File: config.mk
export PLATFORM = asap7
export DESIGN_NAME = pc_ifetch_master_flat
export DESIGN_NICKNAME = d
export VERILOG_FILES = /design/src/rtl/pc_ifetch_if.sv /design/src/rtl/pc_ifetch_master.sv /design/src/flat_wrapper.sv
export SDC_FILE = /design/constraint.sdc
export NUM_CORES = 1
export LEC_CHECK = 0
export BUFFER_PORTS_ARGS = -buffer_cell BUFx2_ASAP7_75t_R
export CAP_MARGIN = 20
export CORE_MARGIN = 0.5
export CORE_UTILIZATION = 60
export CORNER = BC
export CTS_CLUSTER_DIAMETER = 25
export DETAILED_ROUTE_END_ITERATION = 16
export GPL_TIMING_DRIVEN = 1
export PLACE_DENSITY_LB_ADDON = 0.05
export SLEW_MARGIN = 10
export SYNTH_ARGS = -nofsm -noshare
export SYNTH_HDL_FRONTEND = slang
export SYNTH_SLANG_ARGS = --single-unit
File: constraint.sdc
# times in ps, capacitances in fF
create_clock -name clk -period 1030 [get_ports clk]
set_input_delay 51.5 -clock clk [delete_from_list [all_inputs] [get_ports clk]]
set_output_delay 51.5 -clock clk [all_outputs]
set_load 2 [all_outputs]
File: src/rtl/pc_ifetch_if.sv
// Bus bundle for the instruction-fetch master: Avalon-style read port,
// decode-side valid/ready handshake and redirect input.
interface pc_ifetch_if;
    logic [31:0] avm_address;
    logic        avm_read;
    logic [3:0]  avm_byteenable;
    logic        avm_waitrequest;
    logic [31:0] avm_readdata;
    logic        instr_valid;
    logic        instr_ready;
    logic [31:0] instr_data;
    logic [31:0] instr_pc;
    logic        redirect_valid;
    logic [31:0] redirect_target;
    logic        active;

    modport master (
        output avm_address, avm_read, avm_byteenable,
        input  avm_waitrequest, avm_readdata,
        output instr_valid, instr_data, instr_pc,
        input  instr_ready,
        input  redirect_valid, redirect_target,
        output active
    );

    modport slave (
        input  avm_address, avm_read, avm_byteenable,
        output avm_waitrequest, avm_readdata,
        input  instr_valid, instr_data, instr_pc,
        output instr_ready,
        output redirect_valid, redirect_target,
        input  active
    );
endinterface

File: src/rtl/pc_ifetch_master.sv
// Instruction-fetch bus master: one word read at a time from the PC, hands each
// word to decode, and applies branch redirects after a single delay slot.
module pc_ifetch_master #(
    parameter logic [31:0] RESET_VECTOR = 32'hBFC0_0000,
    parameter logic [31:0] HALT_ADDR    = 32'h0000_0000
) (
    input  logic          clk,
    input  logic          rst,
    pc_ifetch_if.master   bus
);

    typedef enum logic [1:0] {
        ST_FETCH   = 2'd0,
        ST_CAPTURE = 2'd1,
        ST_DELIVER = 2'd2,
        ST_HALTED  = 2'd3
    } state_t;

    function automatic logic [31:0] word_align(input logic [31:0] addr);
        return {addr[31:2], 2'b00};
    endfunction

    state_t      state_r;
    logic [31:0] pc_r;
    logic        avm_read_r;
    logic [31:0] avm_address_r;
    logic        instr_valid_r;
    logic [31:0] instr_data_r;
    logic [31:0] instr_pc_r;
    logic        active_r;

    logic        pend_r;
    logic [31:0] branch_pc_r;
    logic [31:0] target_r;
    logic        seen_hs_r;
    logic [31:0] last_hs_pc_r;

    logic        hs_s;
    logic        acc_s;
    logic        consume_s;
    logic        take_s;
    logic [31:0] next_pc_s;
    logic [31:0] redirect_branch_s;

    // Handshake/acceptance decode, next-PC selection and redirect qualification
    always_comb begin
        hs_s              = 1'b0;
        acc_s             = 1'b0;
        consume_s         = 1'b0;
        take_s            = 1'b0;
        next_pc_s         = 32'd0;
        redirect_branch_s = 32'd0;

        hs_s      = (state_r == ST_DELIVER) && instr_valid_r && bus.instr_ready;
        acc_s     = (state_r == ST_FETCH) && avm_read_r && !bus.avm_waitrequest;
        // The redirect only takes effect once its delay slot has been handed over.
        consume_s = pend_r && hs_s && (pc_r == branch_pc_r + 32'd4);

        if (consume_s) begin
            next_pc_s = target_r;
        end else begin
            next_pc_s = pc_r + 32'd4;
        end

        take_s = bus.redirect_valid && !pend_r && (state_r != ST_HALTED)
                 && (hs_s || seen_hs_r);

        // A redirect in the handshake cycle belongs to the word being handed over now.
        if (hs_s) begin
            redirect_branch_s = instr_pc_r;
        end else begin
            redirect_branch_s = last_hs_pc_r;
        end
    end

    // Fetch sequencer with registered bus and decode-side outputs
    always_ff @(posedge clk or posedge rst) begin
        if (rst) begin
            state_r       <= ST_FETCH;
            pc_r          <= RESET_VECTOR;
            avm_read_r    <= 1'b0;
            avm_address_r <= RESET_VECTOR;
            instr_valid_r <= 1'b0;
            instr_data_r  <= 32'd0;
            instr_pc_r    <= 32'd0;
            active_r      <= 1'b1;
        end else begin
            case (state_r)
                ST_FETCH: begin
                    if (!avm_read_r) begin
                        avm_read_r    <= 1'b1;
                        avm_address_r <= pc_r;
                    end else if (acc_s) begin
                        avm_read_r <= 1'b0;
                        state_r    <= ST_CAPTURE;
                    end
                end
                ST_CAPTURE: begin
                    instr_data_r  <= bus.avm_readdata;
                    instr_pc_r    <= pc_r;
                    instr_valid_r <= 1'b1;
                    state_r       <= ST_DELIVER;
                end
                ST_DELIVER: begin
                    if (hs_s) begin
                        instr_valid_r <= 1'b0;
                        pc_r          <= next_pc_s;
                        if (next_pc_s == HALT_ADDR) begin
                            state_r  <= ST_HALTED;
                            active_r <= 1'b0;
                        end else begin
                            // Issue the next read on this edge to keep 3 cycles per word.
                            state_r       <= ST_FETCH;
                            avm_read_r    <= 1'b1;
                            avm_address_r <= next_pc_s;
                        end
                    end
                end
                ST_HALTED: begin
                    avm_read_r    <= 1'b0;
                    instr_valid_r <= 1'b0;
                    active_r      <= 1'b0;
                end
                default: begin
                    state_r       <= ST_HALTED;
                    avm_read_r    <= 1'b0;
                    instr_valid_r <= 1'b0;
                    active_r      <= 1'b0;
                end
            endcase
        end
    end

    // Pending-redirect bookkeeping; the first redirect wins until it is consumed
    always_ff @(posedge clk or posedge rst) begin
        if (rst) begin
            pend_r       <= 1'b0;
            branch_pc_r  <= 32'd0;
            target_r     <= 32'd0;
            seen_hs_r    <= 1'b0;
            last_hs_pc_r <= 32'd0;
        end else begin
            if (take_s) begin
                pend_r      <= 1'b1;
                target_r    <= word_align(bus.redirect_target);
                branch_pc_r <= redirect_branch_s;
            end else if (consume_s) begin
                pend_r <= 1'b0;
            end
            if (hs_s) begin
                seen_hs_r    <= 1'b1;
                last_hs_pc_r <= instr_pc_r;
            end
        end
    end

    assign bus.avm_address    = avm_address_r;
    assign bus.avm_read       = avm_read_r;
    assign bus.avm_byteenable = 4'hF;
    assign bus.instr_valid    = instr_valid_r;
    assign bus.instr_data     = instr_data_r;
    assign bus.instr_pc       = instr_pc_r;
    assign bus.active         = active_r;

endmodule

File: src/flat_wrapper.sv
// flat-port wrapper written by rule: the top's interface ports become plain ports
module pc_ifetch_master_flat 
#(
    parameter logic [31:0] RESET_VECTOR = 32'hBFC0_0000,
    parameter logic [31:0] HALT_ADDR    = 32'h0000_0000
)
  (clk, rst, bus_avm_address, bus_avm_read, bus_avm_byteenable, bus_avm_waitrequest, bus_avm_readdata, bus_instr_valid, bus_instr_data, bus_instr_pc, bus_instr_ready, bus_redirect_valid, bus_redirect_target, bus_active);
  pc_ifetch_if bus_i ();
  input  logic clk;
  input  logic rst;
  output wire logic [$bits(bus_i.avm_address)-1:0] bus_avm_address;
  output wire logic [$bits(bus_i.avm_read)-1:0] bus_avm_read;
  output wire logic [$bits(bus_i.avm_byteenable)-1:0] bus_avm_byteenable;
  input wire logic [$bits(bus_i.avm_waitrequest)-1:0] bus_avm_waitrequest;
  input wire logic [$bits(bus_i.avm_readdata)-1:0] bus_avm_readdata;
  output wire logic [$bits(bus_i.instr_valid)-1:0] bus_instr_valid;
  output wire logic [$bits(bus_i.instr_data)-1:0] bus_instr_data;
  output wire logic [$bits(bus_i.instr_pc)-1:0] bus_instr_pc;
  input wire logic [$bits(bus_i.instr_ready)-1:0] bus_instr_ready;
  input wire logic [$bits(bus_i.redirect_valid)-1:0] bus_redirect_valid;
  input wire logic [$bits(bus_i.redirect_target)-1:0] bus_redirect_target;
  output wire logic [$bits(bus_i.active)-1:0] bus_active;
  assign bus_avm_address = bus_i.avm_address;
  assign bus_avm_read = bus_i.avm_read;
  assign bus_avm_byteenable = bus_i.avm_byteenable;
  assign bus_i.avm_waitrequest = bus_avm_waitrequest;
  assign bus_i.avm_readdata = bus_avm_readdata;
  assign bus_instr_valid = bus_i.instr_valid;
  assign bus_instr_data = bus_i.instr_data;
  assign bus_instr_pc = bus_i.instr_pc;
  assign bus_i.instr_ready = bus_instr_ready;
  assign bus_i.redirect_valid = bus_redirect_valid;
  assign bus_i.redirect_target = bus_redirect_target;
  assign bus_active = bus_i.active;
  pc_ifetch_master #(.RESET_VECTOR(RESET_VECTOR), .HALT_ADDR(HALT_ADDR)) u_core (.clk(clk), .rst(rst), .bus(bus_i));
endmodule
==> results of run 1 <==
## final timing paths
kind / start / depth (start not counted) / slack (ps) / to
max in group asynchronous: rst / 5 / 820 / u_core.pc_r[13]
setup reg to reg: u_core.state_r[1] / 12 / 325 / u_core.bus.avm_address[8]
hold reg to reg: u_core.bus.avm_address[25] / 1 / 38 / u_core.bus.avm_address[25]
min in group asynchronous: rst / 3 / 6 / u_core.last_hs_pc_r[6]
setup / recovery: u_core.state_r[1] / 12 / 325 / u_core.bus.avm_address[8]
hold / removal: bus_redirect_target[30] / 3 / 4 / u_core.target_r[30]
## cells by family after synthesis
group,Yosys count,share of synthesized area (%)
other cells,1,0.0232
flops,229,46.1
simple gates,399,19.3
compound gates,382,21.5
xor+xnor,63,5.37
buf+inv,251,7.68
## tightest hold or removal path, stage by stage
cell	delay, ps
BUFx2	10
BUFx2	12
OA21x2	16
## layout make-up
type / count / area share (%)
tie cells: 233 / 4.67
clock inverters: 1 / 0.0334
multi-input cells: 844 / 39.9
repair buffers: 224 / 7.73
inverters: 145 / 2.92
well taps: 130 / 1.74
flip-flops and latches: 229 / 39.8
clock buffers: 47 / 3.19
## layout by cell type (no fill, tap or decap), types with 5 or more instances in the layout
cell,n
XNOR2x2,39
OAI21x1,56
AND5x1,9
OR4x1,29
BUFx3,5
AND4x1,8
OR5x1,12
XOR2x2,24
AO221x1,15
INVx1,144
OR2x2,21
AND2x2,29
NOR2x1,57
AOI21x1,14
BUFx2,227
NAND2x1,132
DFFASRHQNx1,229
AO21x1,92
OA21x2,185
BUFx8,29
TIEHIx1,233
OR3x1,67
AND3x1,28
## through the flow
step                total power, uW  setup WS, ps  hold slack [ps]  instance area [um^2]
finish                          580           325             3.95                   218
CTS                             581           295            0.206                   217
detailed placement              295           300             38.2                   207
floorplan                       292           366             36.9                   198
global route                    595           307          0.00318                   218
global placement                294           303             37.9                   207
## synthesized netlist by cell type, types with 8 or more instances
cell type / number
DFFASRHQNx1: 229
OA21x2: 185
INVx1: 145
NAND2x1: 133
BUFx2: 93
AO21x1: 92
OR3x1: 67
NOR2x1: 57
OAI21x1: 56
XNOR2x2: 39
OR4x1: 30
AND2x2: 29
AND3x1: 28
XOR2x2: 24
OR2x2: 21
AO221x1: 15
AOI21x1: 14
OR5x1: 12
AND5x1: 9
BUFx3: 9
AND4x1: 8
## where the power goes
part / total, uW / leakage (uW) / internal (uW) / switching, uW
clock network: 286 / 0.00590 / 168 / 118
logic: 39.7 / 0.102 / 16.4 / 23.2
registers: 254 / 0.0271 / 252 / 2.33
## metal layers
metal / GRT usage (%) / up-vias / wire length (um)
M7: 0 / - / 0
M6: 0 / 0 / 0
M5: 2.68 / 0 / 121
M4: 2.49 / 151 / 365
M3: 28.5 / 889 / 2000
M2: 32.2 / 7435 / 1400
M1: - / 4942 / -
## state kept, by name, indices dropped and copies added, names as in the netlist
signal / flops
u_core.branch_pc_r: 32
u_core.bus.active: 1
u_core.bus.avm_address: 32
u_core.bus.avm_read: 1
u_core.bus.instr_data: 32
u_core.bus.instr_pc: 32
u_core.bus.instr_valid: 1
u_core.last_hs_pc_r: 32
u_core.pc_r: 32
u_core.pend_r: 1
u_core.seen_hs_r: 1
u_core.state_r: 2
u_core.target_r: 30
## what timing repair did
| action | CTS | global route |
|---|---|---|
| hold buffers | 43 | 7 |
| setup buffers | 0 | 0 |
| endpoints found under the hold margin | 57 | 7 |
==> impl_metrics.tcl, run 1 <==
set metrics [dict create \
    die_w_um 18.7 \
    n_antenna_cell 0 \
    grt_pass1_wl_um 6110 \
    post-synth-top-area-cell "DFFASRHQNx1" \
    io_buffer_count 165 \
    fin_crit_ps 705 \
    cts_tree "built" \
    cp_top_family "simple AND/OR/NAND/NOR gates" \
    path_clk_slew_ps 13 \
    fin_skew_ps 6.64 \
    drive_above_1_share_pct 33.8 \
    cap_violations 0 \
    ant_nets 0 \
    hp-class "in2reg" \
    cts_max_level 1 \
    synthCells 1325 \
    worstSetupPathType "reg2reg" \
    critical_path.startpoint_type "flop" \
    final_nets 1773 \
    drt_wl_total_um 3890 \
    cts_resized 0 \
    dpl.hpwl_um 2720 \
    first_global_vias 12260 \
    cts_sinks 229 \
    synth_area_leaders "DFFASRHQNx1, OA21x2, NAND2x1, AO21x1, BUFx2" \
    max_clock_freq_mhz 1420 \
    finalSetupViolations 0 \
    clk_latency_ps 74 \
    tightestPinTransition_ps 270 \
    dr.pass1.iters 6 \
    path_max_fanout 42 \
    relSlewSlack_pct 15.6 \
    wl_per_cell_um 2.10 \
    die_y_um 18.7 \
    arrival_ps 760 \
    p_leak_uw 0.135 \
    rsz0062_at_grt "false" \
    crit_buf_inv 1 \
    clk_path_buf_depth 3 \
    fin_setup_tns_ps 0 \
    yosys.cell_types.count 37 \
    max_stage_delay_ps 118 \
    track_usage_pct 13.5 \
    boundaryPins 172 \
    multi_input_area_um2 87.1 \
    overflow 0 \
    syn_area_per_cell_um2 0.142 \
    syn-cell-area_um2 188 \
    yosysWarnings 1 \
    drt_iter0_drc 303 \
    dp_cells 1753 \
    clockRootBuffer "BUFx4" \
    irDropWorstVdd_v 0.00112 \
    critPathRequiredTime_ps 1085 \
    regArea_um2 86.8 \
    post_drt_via_cell_ratio 7.24 \
    cp-end-kind "flop" \
    synthToLayoutAreaGrowth_pct 15.8 \
    grt_max_degree 98 \
    synth.top_cell.area_share_pct 46.1 \
    fillers 1652 \
    ys_seq_area_share_pct 46.1 \
    cts_buffers 27 \
    powerDensity_nw_per_um2 2660 \
    slowest_stage "AND4x1" \
    final_core_util_pct 70.4 \
    outcome "complete, no violations" \
    dieArea_um2 350 \
    finalCritPeriodShare_pct 68.4 \
    crit_chain "INVx1 -> AND4x1 -> AND5x1 -> AND4x1 -> AND3x1 -> AND5x1 -> NAND2x1 -> OA21x2 -> OR5x1 -> OR3x1 -> AO21x2 -> OAI21x1" \
    gp_congestion 0.564 \
    ys_async_sr_fraction_pct 100 \
    drc_errors 0 \
    initial_core_util_pct 60.8 \
    stdcell_count 1853 \
    report.final.slew_viol_count 0 \
    num_rows 65 \
    synth_seq_cells 229 \
    hold_violations 0 \
    synth-main-ff-cell "DFFASRHQNx1" \
    core_area_um2 310 \
    vias 13417 \
]
Note: power is estimated with default switching activity, not from simulation.
==> run 2: changes to the inputs <==
--- a/config.mk
+++ b/config.mk
@@ -8,7 +8,7 @@
 export BUFFER_PORTS_ARGS = -buffer_cell BUFx2_ASAP7_75t_R
 export CAP_MARGIN = 20
 export CORE_MARGIN = 0.5
-export CORE_UTILIZATION = 60
+export CORE_UTILIZATION = 54
 export CORNER = BC
 export CTS_CLUSTER_DIAMETER = 25
 export DETAILED_ROUTE_END_ITERATION = 16
==> constraint.sdc (replaced) <==
# times in ps, capacitances in fF
create_clock -name clk -period 570 [get_ports clk]
set_input_delay 28.5 -clock clk [delete_from_list [all_inputs] [get_ports clk]]
set_output_delay 28.5 -clock clk [all_outputs]
set_load 2 [all_outputs]
==> impl_metrics.tcl, run 2 (synthesis gave the netlist of run 1 again) <==
set metrics [dict create \
    outcome "complete, no violations" \
    finalSetupViolations 0 \
    powerDensity_nw_per_um2 4680 \
    track_usage_pct 13.0 \
    irDropWorstVdd_v 0.00216 \
    drt-m2-wl_um 1530 \
    drt_iter0_drc 329 \
    vias 14281 \
    pre_cts_slack_ps 46.8 \
    rsz0062_at_grt "false" \
    report.final.slew_viol_count 0 \
    p_leak_uw 0.145 \
    rr_startpoint "u_core.branch_pc_r[4]" \
    whs_ps 4.06 \
    hold_violations 0 \
    path_clk_slew_ps 13 \
    finalCritPeriodShare_pct 94.5 \
    n_antenna_cell 0 \
    grt_pass1_wl_um 6580 \
    cp-end-kind "flop" \
    cts_resized 0 \
    clk_path_buf_depth 3 \
    wl_m3_um 2140 \
    final_common_cell "BUFx2" \
    die_w_um 19.7 \
    layout_common_cells "BUFx2, TIEHIx1, DFFASRHQNx1" \
    die_y_um 19.7 \
    boundaryPins 172 \
    clockRootBuffer "BUFx4" \
    cts_setup_buffers 0 \
    hp-class "in2reg" \
    cts_tree "built" \
    fin_crit_ps 538 \
    clk_latency_ps 76 \
    cts_buffers 27 \
    path_max_fanout 14 \
    startpoint "u_core.branch_pc_r[4]" \
    critical_path.startpoint_type "flop" \
    worstSetupPathType "reg2reg" \
    post_drt_via_cell_ratio 7.10 \
    max_clock_freq_mhz 1860 \
    cts_max_level 1 \
    num_rows 69 \
    core_area_um2 347 \
    m4WireLength_um 395 \
    cts_sinks 229 \
    final_nets 1922 \
    synthToLayoutAreaGrowth_pct 22.0 \
    first_global_vias 13036 \
    grt_max_degree 105 \
    dpl.hpwl_um 2780 \
    io_buffer_count 165 \
    dr.pass1.iters 4 \
    drive_above_1_share_pct 39.2 \
    cap_violations 0 \
    fin_skew_ps 6.87 \
    drc_errors 0 \
    wl_per_cell_um 2.08 \
    arrival_ps 596 \
    initial_core_util_pct 54.3 \
    relSlewSlack_pct 24.8 \
    dieArea_um2 387 \
    critPathRequiredTime_ps 628 \
    fillers 1862 \
    tightestPinTransition_ps 241 \
    overflow 0 \
    ant_nets 0 \
    fin_setup_tns_ps 0 \
    hold_start "bus_redirect_target[22]" \
    finalWorstSetupSlack_ps 31.6 \
    gp_congestion 0.565 \
    drt_wl_total_um 4180 \
]
[run 2: changes by cell type in the layout (fill, tap and decap cells not counted), sizes merged]
cell  change
BUF     +147
INV       +4
[run 2: final cells by class]
cell class / instances / area (um^2) / share of cell area (%)
Multi-Input combinational cell: 844 / 87.1 / 37.9
Sequential cell: 229 / 86.8 / 37.8
Timing Repair Buffer: 373 / 28.0 / 12.2
Tie cell: 233 / 10.2 / 4.44
Clock buffer: 45 / 6.81 / 2.96
Inverter: 145 / 6.40 / 2.79
Tap cell: 138 / 4.02 / 1.75
Clock inverter: 5 / 0.379 / 0.165
[run 2: where the power goes]
part / switching [uW] / internal, uW
sequential: 4.25 / 455
clock: 224 / 304
combinational: 46.1 / 41.1
total: 274 / 800
[run 2: through the flow]
stage | instances | total power (uW) | utilization (%) | area [um^2]
4_1_cts | 2001 | 1080 | 65.9 | 229
6_report | 2012 | 1070 | 66.2 | 230
5_1_grt | 2012 | 1100 | 66.2 | 230
3_3_place_gp | 1778 | 532 | 60.2 | 209
2_1_floorplan | 1557 | 522 | - | 198
3_5_place_dp | 1778 | 533 | 60.2 | 209
[run 2: layer usage]
layer	GRT usage (%)	share of wire [%]	vias to the layer above
M1	-	-	5243
M2	31.2	37	8012
M3	27.5	51	875
M7	0	0	-
M6	0	0	0
M5	2.38	2.7	0
M4	2.64	9.5	151
[run 2: path summary, 6_finish.rpt]
| path | to | slack, ps | cells after the start |
|---|---|---|---|
| setup / recovery | u_core.bus.avm_address[23] | 32 | 14 |
| min in group asynchronous | u_core.last_hs_pc_r[10] | 12 | 6 |
| max in group asynchronous | u_core.bus.avm_address[23] | 433 | 7 |
| hold / removal | u_core.target_r[22] | 4 | 5 |
| hold reg to reg | u_core.bus.avm_address[9] | 38 | 1 |
| setup reg to reg | u_core.bus.avm_address[23] | 32 | 14 |
[run 2: critical path, stage by stage (launching register included)]
cell and delay (ps):
DFFASRHQNx1 61, OR5x1 46, BUFx3 25, OR3x1 41, OR4x1 37, XOR2x2 27, AND5x1 34, AND5x1 57
NAND2x1 10, OA21x2 18, OR5x1 38, OR3x1 33, AO21x2 37, BUFx6f 26, OAI21x1 12
[run 2: repair_timing]
item                       CTS  global route
setup endpoints to repair    0             0
hold endpoints to repair    98            35
hold buffers               173            10
==> run 3: changes to the inputs <==
--- a/config.mk
+++ b/config.mk
@@ -13,7 +13,10 @@
 export CTS_CLUSTER_DIAMETER = 25
 export DETAILED_ROUTE_END_ITERATION = 16
 export GPL_TIMING_DRIVEN = 1
+export HOLD_SLACK_MARGIN = 2.0
 export PLACE_DENSITY_LB_ADDON = 0.05
+export RECOVER_POWER = 25
+export SETUP_SLACK_MARGIN = 5.0
 export SLEW_MARGIN = 10
 export SYNTH_ARGS = -nofsm -noshare
 export SYNTH_HDL_FRONTEND = slang
==> impl_metrics.tcl, run 3 (synthesis gave the netlist of run 1 again) <==
set metrics [dict create \
    drive_above_1_share_pct 40.1 \
    track_usage_pct 13.2 \
    report.final.slew_viol_count 0 \
    dpl.hpwl_um 2780 \
    dieArea_um2 387 \
    wl_per_cell_um 2.08 \
    crit_chain "OR5x1 -> BUFx3 -> OR3x1 -> OR4x1 -> XOR2x2 -> OR5x1 -> OR4x1 -> BUFx6f -> AOI21x1 -> AO221x1 -> AO211x2 -> OR3x1 -> AO21x2 -> BUFx6f -> OAI21x1" \
    cp_top_family "simple AND/OR/NAND/NOR gates" \
    fin_skew_ps 7.38 \
    tightestPinTransition_ps 271 \
    n_antenna_cell 0 \
    gp_congestion 0.565 \
    synthToLayoutAreaGrowth_pct 23.0 \
    crit_buf_inv 3 \
    dr.pass1.iters 6 \
    whs_ps 6.59 \
    clk_path_buf_depth 3 \
    hp-class "in2reg" \
    cap_violations 0 \
    io_buffer_count 165 \
    outcome "complete, no violations" \
    die_y_um 19.7 \
    cp-end-kind "flop" \
    clockRootBuffer "BUFx4" \
    overflow 0 \
    grt_max_degree 104 \
    pre_cts_slack_ps 46.8 \
    max_stage_delay_ps 61 \
    finalWorstSetupSlack_ps 29.5 \
    ant_nets 0 \
    final_nets 1952 \
    path_max_fanout 59 \
    cts_tree "built" \
    dp_cells 1778 \
    post_drt_via_cell_ratio 7.02 \
    boundaryPins 172 \
    vias 14335 \
    drt_iter0_drc 343 \
    irDropWorstVdd_v 0.00218 \
    die_w_um 19.7 \
    cts_max_level 1 \
    initial_core_util_pct 54.3 \
    first_global_vias 13267 \
    cts_buffers 27 \
    drt_wl_total_um 4250 \
    rsz0062_at_grt "false" \
    relSlewSlack_pct 15.4 \
    slowest_stage "DFFASRHQNx1" \
    finalCritPeriodShare_pct 94.8 \
    drc_errors 0 \
    hold_violations 0 \
    num_rows 69 \
    layout_common_cells "BUFx2, TIEHIx1, DFFASRHQNx1" \
    powerDensity_nw_per_um2 4650 \
    rr_startpoint "u_core.branch_pc_r[4]" \
    fin_setup_tns_ps 0 \
    worstSetupPathType "reg2reg" \
    cts_setup_buffers 0 \
    wl_m3_um 2190 \
    m4WireLength_um 401 \
    cts_sinks 229 \
    finalPower_uw 1080 \
    startpoint "u_core.branch_pc_r[4]" \
    fin_crit_ps 540 \
    critPathRequiredTime_ps 637 \
    clk_latency_ps 77 \
    final_common_cell "BUFx2" \
    hold_start "bus_avm_readdata[8]" \
    core_area_um2 347 \
    arrival_ps 607 \
    stdcell_count 2042 \
    grt_pass1_wl_um 6680 \
    critical_path.startpoint_type "flop" \
    drt-m2-wl_um 1530 \
    max_clock_freq_mhz 1850 \
    p_leak_uw 0.147 \
    path_clk_slew_ps 12 \
    finalSetupViolations 0 \
]
## run 3: area by class of cell
type,count,area [um^2]
tie,233,10.2
clock inverter,5,0.379
inverter,145,6.34
multi-input combinational,844,87.1
fill,1826,116
clock buffer,45,6.81
tap,138,4.02
timing repair buffer,403,29.9
sequential,229,86.8
## run 3: metrics by stage
step	instance area, um^2	utilization [%]
finish	232	66.7
global route	232	66.7
CTS	231	66.5
detailed placement	209	60.2
global placement	209	60.2
floorplan	198	-
## run 3: path summary, 6_finish.rpt
path,to,slack [ps],depth (start not counted)
hold reg to reg,u_core.bus.avm_address[9],38,1
setup / recovery,u_core.bus.avm_address[23],30,15
min in group asynchronous,u_core.last_hs_pc_r[10],52,6
hold / removal,u_core.bus.instr_data[8],7,5
setup reg to reg,u_core.bus.avm_address[23],30,15
max in group asynchronous,u_core.bus.avm_address[23],290,7
## run 3: layer usage
metal	vias up	track usage [%]	part of all wire, %
M1	5303	-	-
M2	7978	31.5	36
M3	890	28.1	52
M4	164	2.66	9.4
M5	0	2.39	2.8
M6	0	0	0
M7	-	0	0
## run 3: what timing repair did
| item | 4_1_cts | 5_1_grt |
|---|---|---|
| hold buffers | 204 | 9 |
| hold endpoints to repair | 108 | 34 |
| resized for setup | 0 | 0 |
## run 3: tightest hold or removal path, delay by kind of cell
kind | cells | cell delay, ps
AND/OR/NAND/NOR | 1 | 19
AO/OA/AOI/OAI | 1 | 12
buffers and inverters | 3 | 34
## run 3: where the power goes
part | internal (uW) | switching [uW] | total, uW
Clock | 304 | 224 | 528
Sequential | 455 | 4.25 | 460
Combinational | 42.2 | 46.9 | 89.2
Total | 802 | 275 | 1080
